<file path="config.mk">
export PLATFORM = asap7
export DESIGN_NAME = sc_mmio_ctrl_flat
export DESIGN_NICKNAME = d
export VERILOG_FILES = /design/src/rtl/sc_mmio_ctrl_if.sv /design/src/rtl/sc_mmio_ctrl.sv /design/src/flat_wrapper.sv
export SDC_FILE = /design/constraint.sdc
export NUM_CORES = 1
export LEC_CHECK = 0
export BUFFER_PORTS_ARGS = -buffer_cell BUFx2_ASAP7_75t_R
export CAP_MARGIN = 40
export CORE_UTILIZATION = 58
export CORNER = TC
export DETAILED_ROUTE_END_ITERATION = 8
export PLACE_DENSITY_LB_ADDON = 0.25
export SLEW_MARGIN = 5
export SYNTH_ARGS = -nofsm -noshare
export SYNTH_HDL_FRONTEND = slang
export SYNTH_SLANG_ARGS = --single-unit
</file>
<file path="constraint.sdc">
# times in ps, capacitances in fF
create_clock -name clock -period 640 [get_ports clock]
set_input_delay 64 -clock clock [delete_from_list [all_inputs] [get_ports clock]]
set_output_delay 64 -clock clock [all_outputs]
set_load 1 [all_outputs]
</file>
<file path="src/rtl/sc_mmio_ctrl_if.sv">
// CPU data-bus / data-memory signal bundle seen by the MMIO controller.
interface sc_mmio_ctrl_if;
   logic [31:0] addr;
   logic [31:0] wdata;
   logic        we;
   logic [31:0] dmem_rdata;
   logic [31:0] rdata;
   logic        dmem_we;

   modport master (output addr, wdata, we, dmem_rdata, input rdata, dmem_we);
   modport slave  (input addr, wdata, we, dmem_rdata, output rdata, dmem_we);
endinterface

</file>
<file path="src/rtl/sc_mmio_ctrl.sv">
// Memory-mapped I/O controller: decodes a 256-byte window, provides synchronised
// input channels with change-detect pending bits, output registers, and a
// maskable level interrupt. Accesses outside the window pass through to dmem.

// One input channel: two-flop synchroniser, previous-value register and the
// change-detect pending bit (set has priority over write-1-to-clear).
module sc_mmio_in_ch #(
   parameter int IN_W = 8
) (
   input  logic            clock,
   input  logic            resetn,
   input  logic [IN_W-1:0] din,
   input  logic            clr,
   output logic [IN_W-1:0] s2,
   output logic            pend
);
   logic [IN_W-1:0] s1, prev;

   // Synchronise, remember last settled value, flag any change.
   always_ff @(posedge clock or negedge resetn) begin
      if (!resetn) begin
         s1   <= '0;
         s2   <= '0;
         prev <= '0;
         pend <= 1'b0;
      end else begin
         s1   <= din;
         s2   <= s1;
         prev <= s2;
         pend <= (s2 != prev) | (pend & ~clr);
      end
   end
endmodule

module sc_mmio_ctrl #(
   parameter int          NUM_IN  = 4,
   parameter int          IN_W    = 8,
   parameter int          NUM_OUT = 6,
   parameter int          OUT_W   = 7,
   parameter logic [31:0] IO_BASE = 32'h0000_C000
) (
   input  logic                     clock,
   input  logic                     resetn,
   sc_mmio_ctrl_if.slave            bus,
   input  logic [NUM_IN*IN_W-1:0]   io_in,
   output logic [NUM_OUT*OUT_W-1:0] io_out,
   output logic                     irq
);
   localparam logic [5:0] W_PEND = 6'd32;
   localparam logic [5:0] W_MASK = 6'd33;
   localparam logic [5:0] W_ID   = 6'd34;

   logic                           io_sel, io_wr;
   logic [5:0]                     w;
   logic [31:0]                    io_rdata;
   logic [NUM_IN-1:0][IN_W-1:0]    s2_v;
   logic [NUM_IN-1:0]              pending, mask, clr;
   logic [NUM_OUT-1:0][OUT_W-1:0]  out_r;
   logic                           unused;

   assign io_sel = (bus.addr[31:8] == IO_BASE[31:8]);
   assign w      = bus.addr[7:2];
   assign io_wr  = bus.we & io_sel;

   // Byte offset bits and the upper store-data bits have no meaning here.
   assign unused = &{1'b0, bus.addr[1:0], bus.wdata};

   assign bus.dmem_we = bus.we & ~io_sel;
   assign bus.rdata   = io_sel ? io_rdata : bus.dmem_rdata;

   assign clr    = (io_wr && w == W_PEND) ? bus.wdata[NUM_IN-1:0] : '0;
   assign io_out = out_r;
   assign irq    = |(pending & mask);

   genvar g;
   generate
      for (g = 0; g < NUM_IN; g++) begin : g_in
         sc_mmio_in_ch #(.IN_W(IN_W)) u_ch (
            .clock  (clock),
            .resetn (resetn),
            .din    (io_in[g*IN_W +: IN_W]),
            .clr    (clr[g]),
            .s2     (s2_v[g]),
            .pend   (pending[g])
         );
      end
   endgenerate

   // Output and mask registers; writes land only on populated indices.
   always_ff @(posedge clock or negedge resetn) begin
      if (!resetn) begin
         out_r <= '0;
         mask  <= '0;
      end else if (io_wr) begin
         for (int k = 0; k < NUM_OUT; k++)
            if (w == 6'(16 + k)) out_r[k] <= bus.wdata[OUT_W-1:0];
         if (w == W_MASK) mask <= bus.wdata[NUM_IN-1:0];
      end
   end

   // Same-cycle read mux over the register map; unmapped indices read zero.
   always_comb begin
      io_rdata = '0;
      for (int k = 0; k < NUM_IN; k++)
         if (w == 6'(k)) io_rdata = 32'(s2_v[k]);
      for (int k = 0; k < NUM_OUT; k++)
         if (w == 6'(16 + k)) io_rdata = 32'(out_r[k]);
      if (w == W_PEND) io_rdata = 32'(pending);
      if (w == W_MASK) io_rdata = 32'(mask);
      if (w == W_ID)   io_rdata = {16'(NUM_IN), 16'(NUM_OUT)};
   end
endmodule
</file>
<file path="src/flat_wrapper.sv">
// flat-port wrapper written by rule: the top's interface ports become plain ports
module sc_mmio_ctrl_flat 
#(
   parameter int          NUM_IN  = 4,
   parameter int          IN_W    = 8,
   parameter int          NUM_OUT = 6,
   parameter int          OUT_W   = 7,
   parameter logic [31:0] IO_BASE = 32'h0000_C000
)
  (clock, resetn, io_in, io_out, irq, bus_addr, bus_wdata, bus_we, bus_dmem_rdata, bus_rdata, bus_dmem_we);
  sc_mmio_ctrl_if bus_i ();
  input  logic clock;
  input  logic resetn;
  input  logic [NUM_IN*IN_W-1:0] io_in;
  output logic [NUM_OUT*OUT_W-1:0] io_out;
  output logic irq;
  input wire logic [$bits(bus_i.addr)-1:0] bus_addr;
  input wire logic [$bits(bus_i.wdata)-1:0] bus_wdata;
  input wire logic [$bits(bus_i.we)-1:0] bus_we;
  input wire logic [$bits(bus_i.dmem_rdata)-1:0] bus_dmem_rdata;
  output wire logic [$bits(bus_i.rdata)-1:0] bus_rdata;
  output wire logic [$bits(bus_i.dmem_we)-1:0] bus_dmem_we;
  assign bus_i.addr = bus_addr;
  assign bus_i.wdata = bus_wdata;
  assign bus_i.we = bus_we;
  assign bus_i.dmem_rdata = bus_dmem_rdata;
  assign bus_rdata = bus_i.rdata;
  assign bus_dmem_we = bus_i.dmem_we;
  sc_mmio_ctrl #(.NUM_IN(NUM_IN), .IN_W(IN_W), .NUM_OUT(NUM_OUT), .OUT_W(OUT_W), .IO_BASE(IO_BASE)) u_core (.clock(clock), .resetn(resetn), .bus(bus_i), .io_in(io_in), .io_out(io_out), .irq(irq));
endmodule
</file>
==> results of run 1 <==
==> sequential cells by signal (all words and copies together) (netlist names) <==
register               flops
u_core.g_in.u_ch.pend      4
u_core.g_in.u_ch.prev     32
u_core.g_in.u_ch.s1       32
u_core.g_in.u_ch.s2       32
u_core.io_out             42
u_core.mask                4
==> metal layers <==
metal	GRT usage [%]	vias up
M2	26.18	3697
M4	4.689	104
M1	-	2514
M6	0	0
M3	25.59	675
M5	4.531	0
M7	0	-
==> cell families (layout without fill, tap and decap cells) <==
| family | Yosys count | count (layout) | share of synthesized area (%) |
|---|---|---|---|
| buf+inv | 150 | 396 | 8.735 |
| flops | 146 | 146 | 57.97 |
| compound gates | 101 | 101 | 12.55 |
| simple gates | 150 | 150 | 15.32 |
| other cells | 1 | 146 | 0.04582 |
| xor+xnor | 32 | 32 | 5.376 |
==> worst min path at each step <==
stage,end,slack [ps]
finish,u_core.g_in[0].u_ch.prev[0],8
global placement,u_core.g_in[1].u_ch.s2[0],47
global route,u_core.g_in[3].u_ch.s1[2],8
floorplan,u_core.g_in[0].u_ch.pend,43
detailed placement,u_core.g_in[0].u_ch.s2[1],47
CTS,u_core.g_in[0].u_ch.prev[0],7
==> placed cells by master (no fill, tap or decap), types with 2 or more instances in the layout <==
master | Yosys | routed
BUFx2_ASAP7_75t_R | 15 | 243
DFFASRHQNx1_ASAP7_75t_R | 146 | 146
TIEHIx1_ASAP7_75t_R | 1 | 146
INVx1_ASAP7_75t_R | 119 | 119
NAND2x1_ASAP7_75t_R | 43 | 43
OA21x2_ASAP7_75t_R | 40 | 40
XNOR2x2_ASAP7_75t_R | 32 | 32
AND2x2_ASAP7_75t_R | 29 | 29
OAI22x1_ASAP7_75t_R | 23 | 23
AND4x1_ASAP7_75t_R | 17 | 17
BUFx10_ASAP7_75t_R | 0 | 17
OR5x1_ASAP7_75t_R | 16 | 16
OR4x1_ASAP7_75t_R | 12 | 12
AO21x1_ASAP7_75t_R | 11 | 11
AND5x1_ASAP7_75t_R | 9 | 9
OA22x2_ASAP7_75t_R | 9 | 9
OR3x1_ASAP7_75t_R | 7 | 7
OAI21x1_ASAP7_75t_R | 6 | 6
INVx6_ASAP7_75t_R | 0 | 5
OR2x2_ASAP7_75t_R | 4 | 4
AO32x1_ASAP7_75t_R | 4 | 4
INVx4_ASAP7_75t_R | 0 | 4
OR4x2_ASAP7_75t_R | 3 | 3
NOR2x1_ASAP7_75t_R | 3 | 3
AND3x1_ASAP7_75t_R | 3 | 3
INVx3_ASAP7_75t_R | 0 | 3
AOI21x1_ASAP7_75t_R | 2 | 2
NOR3x1_ASAP7_75t_R | 2 | 2
AOI22x1_ASAP7_75t_R | 2 | 2
BUFx4_ASAP7_75t_R | 0 | 2
==> worst max-delay path, cell delays in order <==
cell,delay [ps]
BUFx2_ASAP7_75t_R,16
OR4x1_ASAP7_75t_R,37
OR5x1_ASAP7_75t_R,73
OR3x1_ASAP7_75t_R,108
OR3x1_ASAP7_75t_R,58
OA22x2_ASAP7_75t_R,29
BUFx2_ASAP7_75t_R,21
==> power breakdown <==
part           internal [µW]  total, µW  leakage [µW]  switching, µW
Combinational           29.8       58.9        0.0579           29.0
Clock                    127        241       0.00689            114
Sequential               224        230        0.0272           6.23
==> layout make-up <==
cell class	instances	share of cell area [%]
Multi-Input combinational cell	283	25.49
Tie cell	146	5.129
Clock buffer	18	2.869
Sequential cell	146	44.45
Tap cell	94	2.201
Clock inverter	13	1.183
Inverter	119	4.180
Timing Repair Buffer	246	14.50
==> stage by stage <==
step / setup slack [ps] / utilization (%) / cells / area (µm²)
final: 166.7 / 76.67 / 1065 / 124.5
after global placement: 174.6 / 70.64 / 969 / 114.7
after detailed placement: 170.7 / 70.64 / 969 / 114.7
after global routing: 159.8 / 76.67 / 1065 / 124.5
after floorplan: 279.8 / - / 725 / 101.8
after CTS: 170.0 / 76.62 / 1064 / 124.4
==> flow_summary.yaml, run 1 <==
outcome:
  run_status: "complete, no violations"
timing:
  period_needed_ps: 473.3
  final-hold-violation-count: 0
  hold_slack_ps: 8.314
  final_max_slew_viol_count: 0
  final_cycle_share_pct: 73.95
  fmax_mhz: 2113
  setup_skew_ps: 6.091
  setup_violations: 0
  worst-slew-pin-transition_ps: 206.2
  slew-limit-headroom_pct: 35.55
  rsz0062_at_grt: "no"
  fin_setup_tns_ps: 0
grt:
  wire_length_of_the_first_global_routing_pass_um: 3427
  grt_use_total_pct: 12.40
  first_global_vias: 6617
  global_route.overflow_total: 0
  grt_max_degree: 82
clock_network:
  cts_htree_levels: 4
  tritoncts_num_sinks: 146
  tritoncts_clock_tree: "done"
  post_cts_resize_count: 0
  max-clock-path-buffers: 2
  postCtsHoldBufs: 64
  worst_skew_pair.late_latency_ps: 86
  clock_transition_time_at_the_flip_flop_clock_pins_of_the_worst_setup_and_hold_paths_ps: 15
  numCtsBuffers: 17
  postCtsSetupRepairBufs: 0
  cts_root_buffer: "BUFx4_ASAP7_75t_R"
detailed_routing:
  antenna_violating_nets_post_route: 0
  initialDrtViolationCount: 153
  routedLengthm2_um: 677
  post_drt_wl_per_cell_um: 2.080
  post-route-drc-count: 0
  route.top_layer_used: "M5"
  route.final.wire_length_um: 2215
  detailroute.wirelength.m4_um: 322
  detailroute.via_count: 6990
  firstDrtPassIters: 4
  route.m3.wl_um: 1109
  routed_via_density: 6.563
power:
  leakage_uw: 0.09204
  pwr_density_cell_nw_per_um2: 4257
  vdd_ir_drop_max_mv: 1.854
  p_total_uw: 530.1
layout:
  layout.area.seq_um2: 55.35
  design.final.nets: 1090
  multi_input_area_um2: 31.74
  post_route_cells_drive_above_1_share_pct: 41.09
  syn2layout_area_growth_pct: 30.42
  filler_cell_count: 730
  diodes: 0
placement:
  gp_congestion: 0.6121
  io_buffers: 179
  detailed_place_hpwl_um: 1632
die:
  die_area_um2: 219.9
  initial_utilization_pct: 58.78
  site_row_count: 47
  floorplan_core_area_um2: 162.4
  die_width_um: 14.83
  number_of_top_level_design_ports: 207
  chipHeight_um: 14.83
yosys:
  synth_top_cells_by_count: "DFFASRHQNx1_ASAP7_75t_R (146), INVx1_ASAP7_75t_R (119), NAND2x1_ASAP7_75t_R (43)"
  commonest_register_cell_after_synthesis: "DFFASRHQNx1_ASAP7_75t_R"
  synthDominantCellAreaShare_pct: 57.97
  synth.distinct_cells: 34
  synth_area_leaders: "DFFASRHQNx1_ASAP7_75t_R (58%), INVx1_ASAP7_75t_R (5.5%), XNOR2x2_ASAP7_75t_R (5.4%)"
  yosys_register_bits: 146
  synthesis.area_per_instance_um2: 0.1646
  yosys.cell_count.top_type: "DFFASRHQNx1_ASAP7_75t_R"
  post_synthesis_instance_area_um2: 95.47
  synth_seq_area_share_pct: 57.97
  synth_cells: 580
  synth_top_cell_by_area: "DFFASRHQNx1_ASAP7_75t_R"
  async_set_reset_flop_share_out_of_synthesis_pct: 100.0
  ys_warn_count: 1
setup_path:
  crit_end: "bus_rdata[3]"
  timing.rr.start: "u_core.g_in[2].u_ch.s2[6]"
  crit-reg2reg-capture: "u_core.g_in[2].u_ch.pend"
  worst_ep_arrival_time_ps: 409
  timing.reg2reg.setup_slack_ps: 434
  critPathCaptureType: "output pin"
  worstPathRequired_ps: 576
  critical_path.startpoint: "bus_addr[28]"
  reg2reg_depth: 4
  category_of_the_most_critical_setup_path: "input port to output pin"
  start_kind: "input port"
  crit_path_max_fanout: 25
flow_run:
  max_cap_viol_count: 0
min_path:
  timing.hold.worst.class: "input port to async pin"
No activity file was read; power rests on OpenSTA's default activity.
==> run 2: changes to the inputs <==
- ABC_AREA: unset -> 1
- CORE_UTILIZATION: 58 -> 49
- clock period: 640 -> 430 ps (I/O delays scaled with it)
==> flow_summary.yaml, run 2 <==
timing:
  final_max_slew_viol_count: 0
  final-hold-violation-count: 0
  period_needed_ps: 341.4
  fmax_mhz: 2929
  fin_setup_tns_ps: 0
  slew-limit-headroom_pct: 36.20
  setup_skew_ps: 5.531
  setup_violations: 0
  worst-slew-pin-transition_ps: 204.2
  rsz0062_at_grt: "no"
  final_cycle_share_pct: 79.39
yosys:
  post_synthesis_instance_area_um2: 98.98
  synth-adder-area-share_pct: 0
  synth_seq_area_share_pct: 55.91
  synthesis.area_per_instance_um2: 0.1628
  synth_comb_area_leader: "simple AND/OR/NAND/NOR gates"
  yosys.area_share.simple_pct: 17.34
  yosys_register_bits: 146
  synth-xor-area-share_pct: 5.185
  ys_warn_count: 1
  synth_cells: 608
  commonest_register_cell_after_synthesis: "DFFASRHQNx1_ASAP7_75t_R"
  synth_top_cells_by_count: "DFFASRHQNx1_ASAP7_75t_R (146), INVx1_ASAP7_75t_R (128), NAND2x1_ASAP7_75t_R (70)"
  synth-compound-area-share_pct: 12.92
  yosys.cell_count.top_type: "DFFASRHQNx1_ASAP7_75t_R"
  synthDominantCellAreaShare_pct: 55.91
  synth_top_cell_by_area: "DFFASRHQNx1_ASAP7_75t_R"
  synth_area_leaders: "DFFASRHQNx1_ASAP7_75t_R (56%), OAI21x1_ASAP7_75t_R (6.2%), NAND2x1_ASAP7_75t_R (6.2%)"
  synth.distinct_cells: 35
  async_set_reset_flop_share_out_of_synthesis_pct: 100.0
layout:
  largest_reg_flops: 42
  final_common_cell: "BUFx2_ASAP7_75t_R"
  final_cell_count_no_fill: 1157
  post_route_cells_drive_above_1_share_pct: 38.75
  design.final.nets: 1171
  diodes: 0
  final_cell_mix: "BUFx2_ASAP7_75t_R (282), DFFASRHQNx1_ASAP7_75t_R (146), TIEHIx1_ASAP7_75t_R (146)"
  syn2layout_area_growth_pct: 33.98
setup_path:
  cpLargestDelayFamily: "simple AND/OR/NAND/NOR gates"
  worstPathRequired_ps: 387
  critPathSlowestCell: "BUFx3_ASAP7_75t_R"
  max_stage_delay_ps: 43
  crit_path_max_fanout: 12
  worst_ep_arrival_time_ps: 298
  crit_buf_inv: 3
  timing.critical_path.cells: "BUFx2 > OR4x1 > NOR2x1 > NAND2x1 > NOR2x2 > BUFx3 > NAND2x1 > AOI21x1 > AOI21x1 > BUFx2"
  critPathCaptureType: "output pin"
  start_kind: "input port"
  category_of_the_most_critical_setup_path: "input port to output pin"
power:
  cell_internal_pwr_uw: 619.7
  power.share.sequential_pct: 41.4
  vdd_ir_drop_max_mv: 2.939
  power_frac_clock_pct: 46.9
  leakage_uw: 0.09921
  comb_power_share_pct: 11.7
  power_switching_share_pct: 25.94
  power_switching_uw: 217.1
  pwr_density_cell_nw_per_um2: 6311
placement:
  io_buffers: 179
  dp_cells: 1021
  gp_congestion: 0.5623
  detailed_place_hpwl_um: 1651
detailed_routing:
  firstDrtPassIters: 4
  route.final.wire_length_um: 2201
  detailroute.via_count: 6940
  post_drt_wl_per_cell_um: 1.902
  routed_via_density: 5.998
  post-route-drc-count: 0
  initialDrtViolationCount: 168
  antenna_violating_nets_post_route: 0
die:
  chipHeight_um: 16.21
  die_width_um: 16.21
  floorplan_core_area_um2: 198.6
  number_of_top_level_design_ports: 207
  die_area_um2: 262.8
  initial_utilization_pct: 49.83
  site_row_count: 52
grt:
  grt_use_total_pct: 10.54
  grt_max_degree: 72
  global_route.overflow_total: 0
  wire_length_of_the_first_global_routing_pass_um: 3445
  first_global_vias: 6665
clock_network:
  numCtsBuffers: 17
  tritoncts_clock_tree: "done"
  tritoncts_num_sinks: 146
  max-clock-path-buffers: 2
  cts_htree_levels: 4
  post_cts_resize_count: 0
  clock_transition_time_at_the_flip_flop_clock_pins_of_the_worst_setup_and_hold_paths_ps: 16
  worst_skew_pair.late_latency_ps: 85
  cts_root_buffer: "BUFx4_ASAP7_75t_R"
flow_run:
  max_cap_viol_count: 0
outcome:
  run_status: "complete, no violations"
min_path:
  timing.hold.worst.class: "input port to flip-flop"
run 2: changes by cell type after synthesis, sizes merged, moves of 16 or more:
| cell | delta |
|---|---|
| OA21 | -38 |
| AOI22 | +18 |
| NAND2 | +30 |
| OAI22 | -23 |
| OR5 | -16 |
| NOR2 | +28 |
| OAI21 | +47 |
run 2: worst paths after layout:
kind / from / end / slack (ps) / cells after the start
setup / recovery: bus_addr[17] / bus_rdata[2] / 89 / 10
hold / removal: bus_wdata[3] / u_core.io_out[17] / 5 / 3
setup reg to reg: u_core.g_in[2].u_ch.s2[2] / u_core.g_in[2].u_ch.pend / 230 / 4
hold reg to reg: u_core.g_in[1].u_ch.s1[6] / u_core.g_in[1].u_ch.s2[6] / 43 / 1
max in group asynchronous: resetn / u_core.g_in[2].u_ch.prev[0] / 273 / 4
min in group asynchronous: resetn / u_core.g_in[2].u_ch.s1[2] / 6 / 3
run 2: layout make-up:
class / count / area, µm²
Fill cell: 1043 / 66.02
Sequential cell: 146 / 55.35
Multi-Input combinational cell: 306 / 35.08
Timing Repair Buffer: 289 / 21.18
Tie cell: 146 / 6.386
Inverter: 134 / 5.949
Clock buffer: 24 / 4.680
Tap cell: 104 / 3.033
Clock inverter: 8 / 0.9623
run 2: kinds of logic after synthesis:
logic type	after synthesis
simple gates	173
other cells	1
flops	146
xor+xnor	32
buf+inv	155
compound gates	101
run 2: timing repair:
item	CTS	global route
endpoints found under the hold margin	63	2
hold buffers	102	2
setup buffers	0	0
endpoints found under the setup margin	0	0
run 2: per-stage QoR:
step / area [µm²] / total power [µW] / hold WS (ps) / util (%) / setup WS (ps)
after global placement: 119.4 / 434.1 / 46.72 / 60.11 / 90.10
after detailed placement: 119.4 / 434.7 / 46.95 / 60.11 / 91.56
after floorplan: 105.3 / 399.5 / 21.84 / - / 162.2
after CTS: 132.5 / 839.4 / 1.165 / 66.69 / 90.52
final: 132.6 / 836.9 / 4.512 / 66.76 / 88.62
after global routing: 132.6 / 859.2 / 2.317 / 66.76 / 77.99
run 2: tightest hold or removal path, cell delays in order:
cell                 delay [ps]
BUFx2_ASAP7_75t_R            29
NAND2x1_ASAP7_75t_R          21
OAI21x1_ASAP7_75t_R           9
run 2: per-layer routing:
layer  wire length [µm]  track usage [%]  vias up
M3                 1062            21.01      462
M1                    -                -     2589
M2                  772            24.22     3803
M5                   68            2.684        2
M6                    1                0        0
M7                    0                0        -
M4                  295            3.989       84
run 2: power by group through the flow:
stage / Clock [µW] / Combinational, µW / Sequential, µW
finish: 393 / 97.8 / 346
global route: 409 / 103 / 347
CTS: 396 / 96.8 / 346
detailed placement: 0 / 81.3 / 353
global placement: 0 / 80.8 / 353
floorplan: 0 / 47.1 / 352
==> run 3: changes to the inputs <==
- clock period: 430 -> 290 ps (I/O delays scaled with it)
==> flow_summary.yaml, run 3 (synthesis results as in run 2) <==
setup_path:
  worstPathRequired_ps: 261
  start_kind: "flip-flop"
  crit_buf_inv: 2
  critPathSlowestCell: "DFFASRHQNx1_ASAP7_75t_R"
  critPathCaptureType: "output pin"
  reg2reg_depth: 6
  timing.reg2reg.setup_slack_ps: 62
  timing.rr.start: "u_core.g_in[1].u_ch.s2[2]"
  worst_ep_arrival_time_ps: 279
  max_stage_delay_ps: 62
  cpLargestDelayFamily: "simple AND/OR/NAND/NOR gates"
  category_of_the_most_critical_setup_path: "flip-flop to output pin"
  path_depth: 7
  timing.critical_path.cells: "INVx1 > AND3x1 > AOI211x1 > NAND2x1 > NOR2x1 > AOI21x1 > BUFx3"
  crit-reg2reg-capture: "u_core.g_in[1].u_ch.pend"
  crit_path_max_fanout: 2
outcome:
  run_status: "finished, violations left"
  failed_checks: "setup timing"
power:
  cell_internal_pwr_uw: 880.6
  pwr_density_cell_nw_per_um2: 8552
  power_frac_clock_pct: 44.5
  comb_power_share_pct: 13.6
  power_switching_share_pct: 28.16
  leakage_uw: 0.1180
  power_switching_uw: 345.3
  power.share.sequential_pct: 41.8
  p_total_uw: 1226
  vdd_ir_drop_max_mv: 4.309
placement:
  detailed_place_hpwl_um: 1708
  gp_congestion: 0.5587
  io_buffers: 179
  dp_cells: 1052
layout:
  final_core_util_pct: 72.17
  post_route_cells_drive_above_1_share_pct: 47.31
  final_common_cell: "BUFx2_ASAP7_75t_R"
  final_cell_count_no_fill: 1273
  final_cell_mix: "BUFx2_ASAP7_75t_R (311), DFFASRHQNx1_ASAP7_75t_R (146), TIEHIx1_ASAP7_75t_R (146)"
  diodes: 0
  design.final.nets: 1288
  syn2layout_area_growth_pct: 44.84
  largest_reg_flops: 42
timing:
  setup_skew_ps: 5.041
  slew-limit-headroom_pct: 46.76
  final-hold-violation-count: 0
  setup_violations: 2
  period_needed_ps: 307.9
  final_cycle_share_pct: 106.2
  fin_setup_tns_ps: -34.76
  worst-slew-pin-transition_ps: 170.4
  fmax_mhz: 3248
  final_max_slew_viol_count: 0
  post-route-worst-setup-slack_ps: -17.91
  rsz0062_at_grt: "yes"
clock_network:
  tritoncts_num_sinks: 146
  max-clock-path-buffers: 2
  cts_root_buffer: "BUFx4_ASAP7_75t_R"
  tritoncts_clock_tree: "done"
  worst_skew_pair.late_latency_ps: 84
  numCtsBuffers: 17
  cts_htree_levels: 4
  clock_transition_time_at_the_flip_flop_clock_pins_of_the_worst_setup_and_hold_paths_ps: 17
die:
  floorplan_core_area_um2: 198.6
  site_row_count: 52
  initial_utilization_pct: 49.83
  die_area_um2: 262.8
  chipHeight_um: 16.21
  die_width_um: 16.21
  number_of_top_level_design_ports: 207
detailed_routing:
  initialDrtViolationCount: 137
  detailroute.via_count: 7468
  post-route-drc-count: 0
  firstDrtPassIters: 4
  route.final.wire_length_um: 2351
  post_drt_wl_per_cell_um: 1.847
  antenna_violating_nets_post_route: 0
  routed_via_density: 5.866
grt:
  grt_max_degree: 41
  grt_use_total_pct: 10.95
  wire_length_of_the_first_global_routing_pass_um: 3571
  first_global_vias: 6982
  global_route.overflow_total: 0
flow_run:
  max_cap_viol_count: 0
min_path:
  timing.hold.worst.class: "input port to async pin"
## run 3: worst max-delay path by stage
stage,slack [ps],startpoint,to
global placement,-0.5,bus_addr[3],bus_rdata[3]
finish,-18,u_core.io_out[10],bus_rdata[3]
floorplan,42,bus_addr[17],u_core.io_out[17]
global route,-33,u_core.g_in[1].u_ch.s2[2],bus_rdata[2]
detailed placement,-1,bus_addr[3],bus_rdata[3]
CTS,-19,u_core.g_in[3].u_ch.s2[3],bus_rdata[3]
## run 3: timing repair
action | 4_1_cts | 5_1_grt
gates resized for setup | 14 | 22
setup buffers | 18 | 32
hold buffers | 140 | 0
pin swaps | 1 | 11
endpoints found under the setup margin | 8 | 8
hold endpoints to repair | 122 | 0
## run 3: worst register-to-register path: stages (launching register included)
cell	delay, ps
DFFASRHQNx1_ASAP7_75t_R	67
BUFx3_ASAP7_75t_R	25
BUFx3_ASAP7_75t_R	17
XNOR2x2_ASAP7_75t_R	28
AND4x1_ASAP7_75t_R	29
AND5x1_ASAP7_75t_R	42
NAND2x1_ASAP7_75t_R	11
## run 3: power by group through the flow
stage          clock [µW]  combinational [µW]  sequential [µW]
6_report              546                 167              513
5_1_grt               566                 175              514
4_1_cts               548                 160              513
3_5_place_dp            0                 126              524
3_3_place_gp            0                 125              524
2_1_floorplan           0                69.8              523
## run 3: layout make-up
| cell class | count | area [µm²] |
|---|---|---|
| clock inverter | 12 | 1.618 |
| multi-input combinational | 306 | 35.21 |
| fill | 950 | 55.27 |
| inverter | 134 | 6.328 |
| timing repair buffer | 406 | 31.70 |
| tap | 104 | 3.033 |
| tie | 146 | 6.386 |
| sequential | 146 | 55.35 |
| clock buffer | 19 | 3.747 |
## run 3: stage by stage
step / setup slack, ps / instance area (µm²) / hold WS, ps
6_report: -17.91 / 143.4 / 3.499
5_1_grt: -32.66 / 143.4 / 1.566
4_1_cts: -18.91 / 140.2 / 2.470
3_5_place_dp: -1.259 / 122.8 / 34.47
3_3_place_gp: -0.5082 / 122.8 / 34.39
2_1_floorplan: 42.46 / 105.3 / 7.837
## run 3: metal layers
layer | routed length, µm | track usage [%] | vias to the layer above
M6 | 0 | 0 | 0
M1 | - | - | 2823
M4 | 317 | 3.915 | 86
M2 | 800 | 24.60 | 4022
M7 | 0 | 0 | -
M3 | 1157 | 22.35 | 537
M5 | 75 | 2.932 | 0
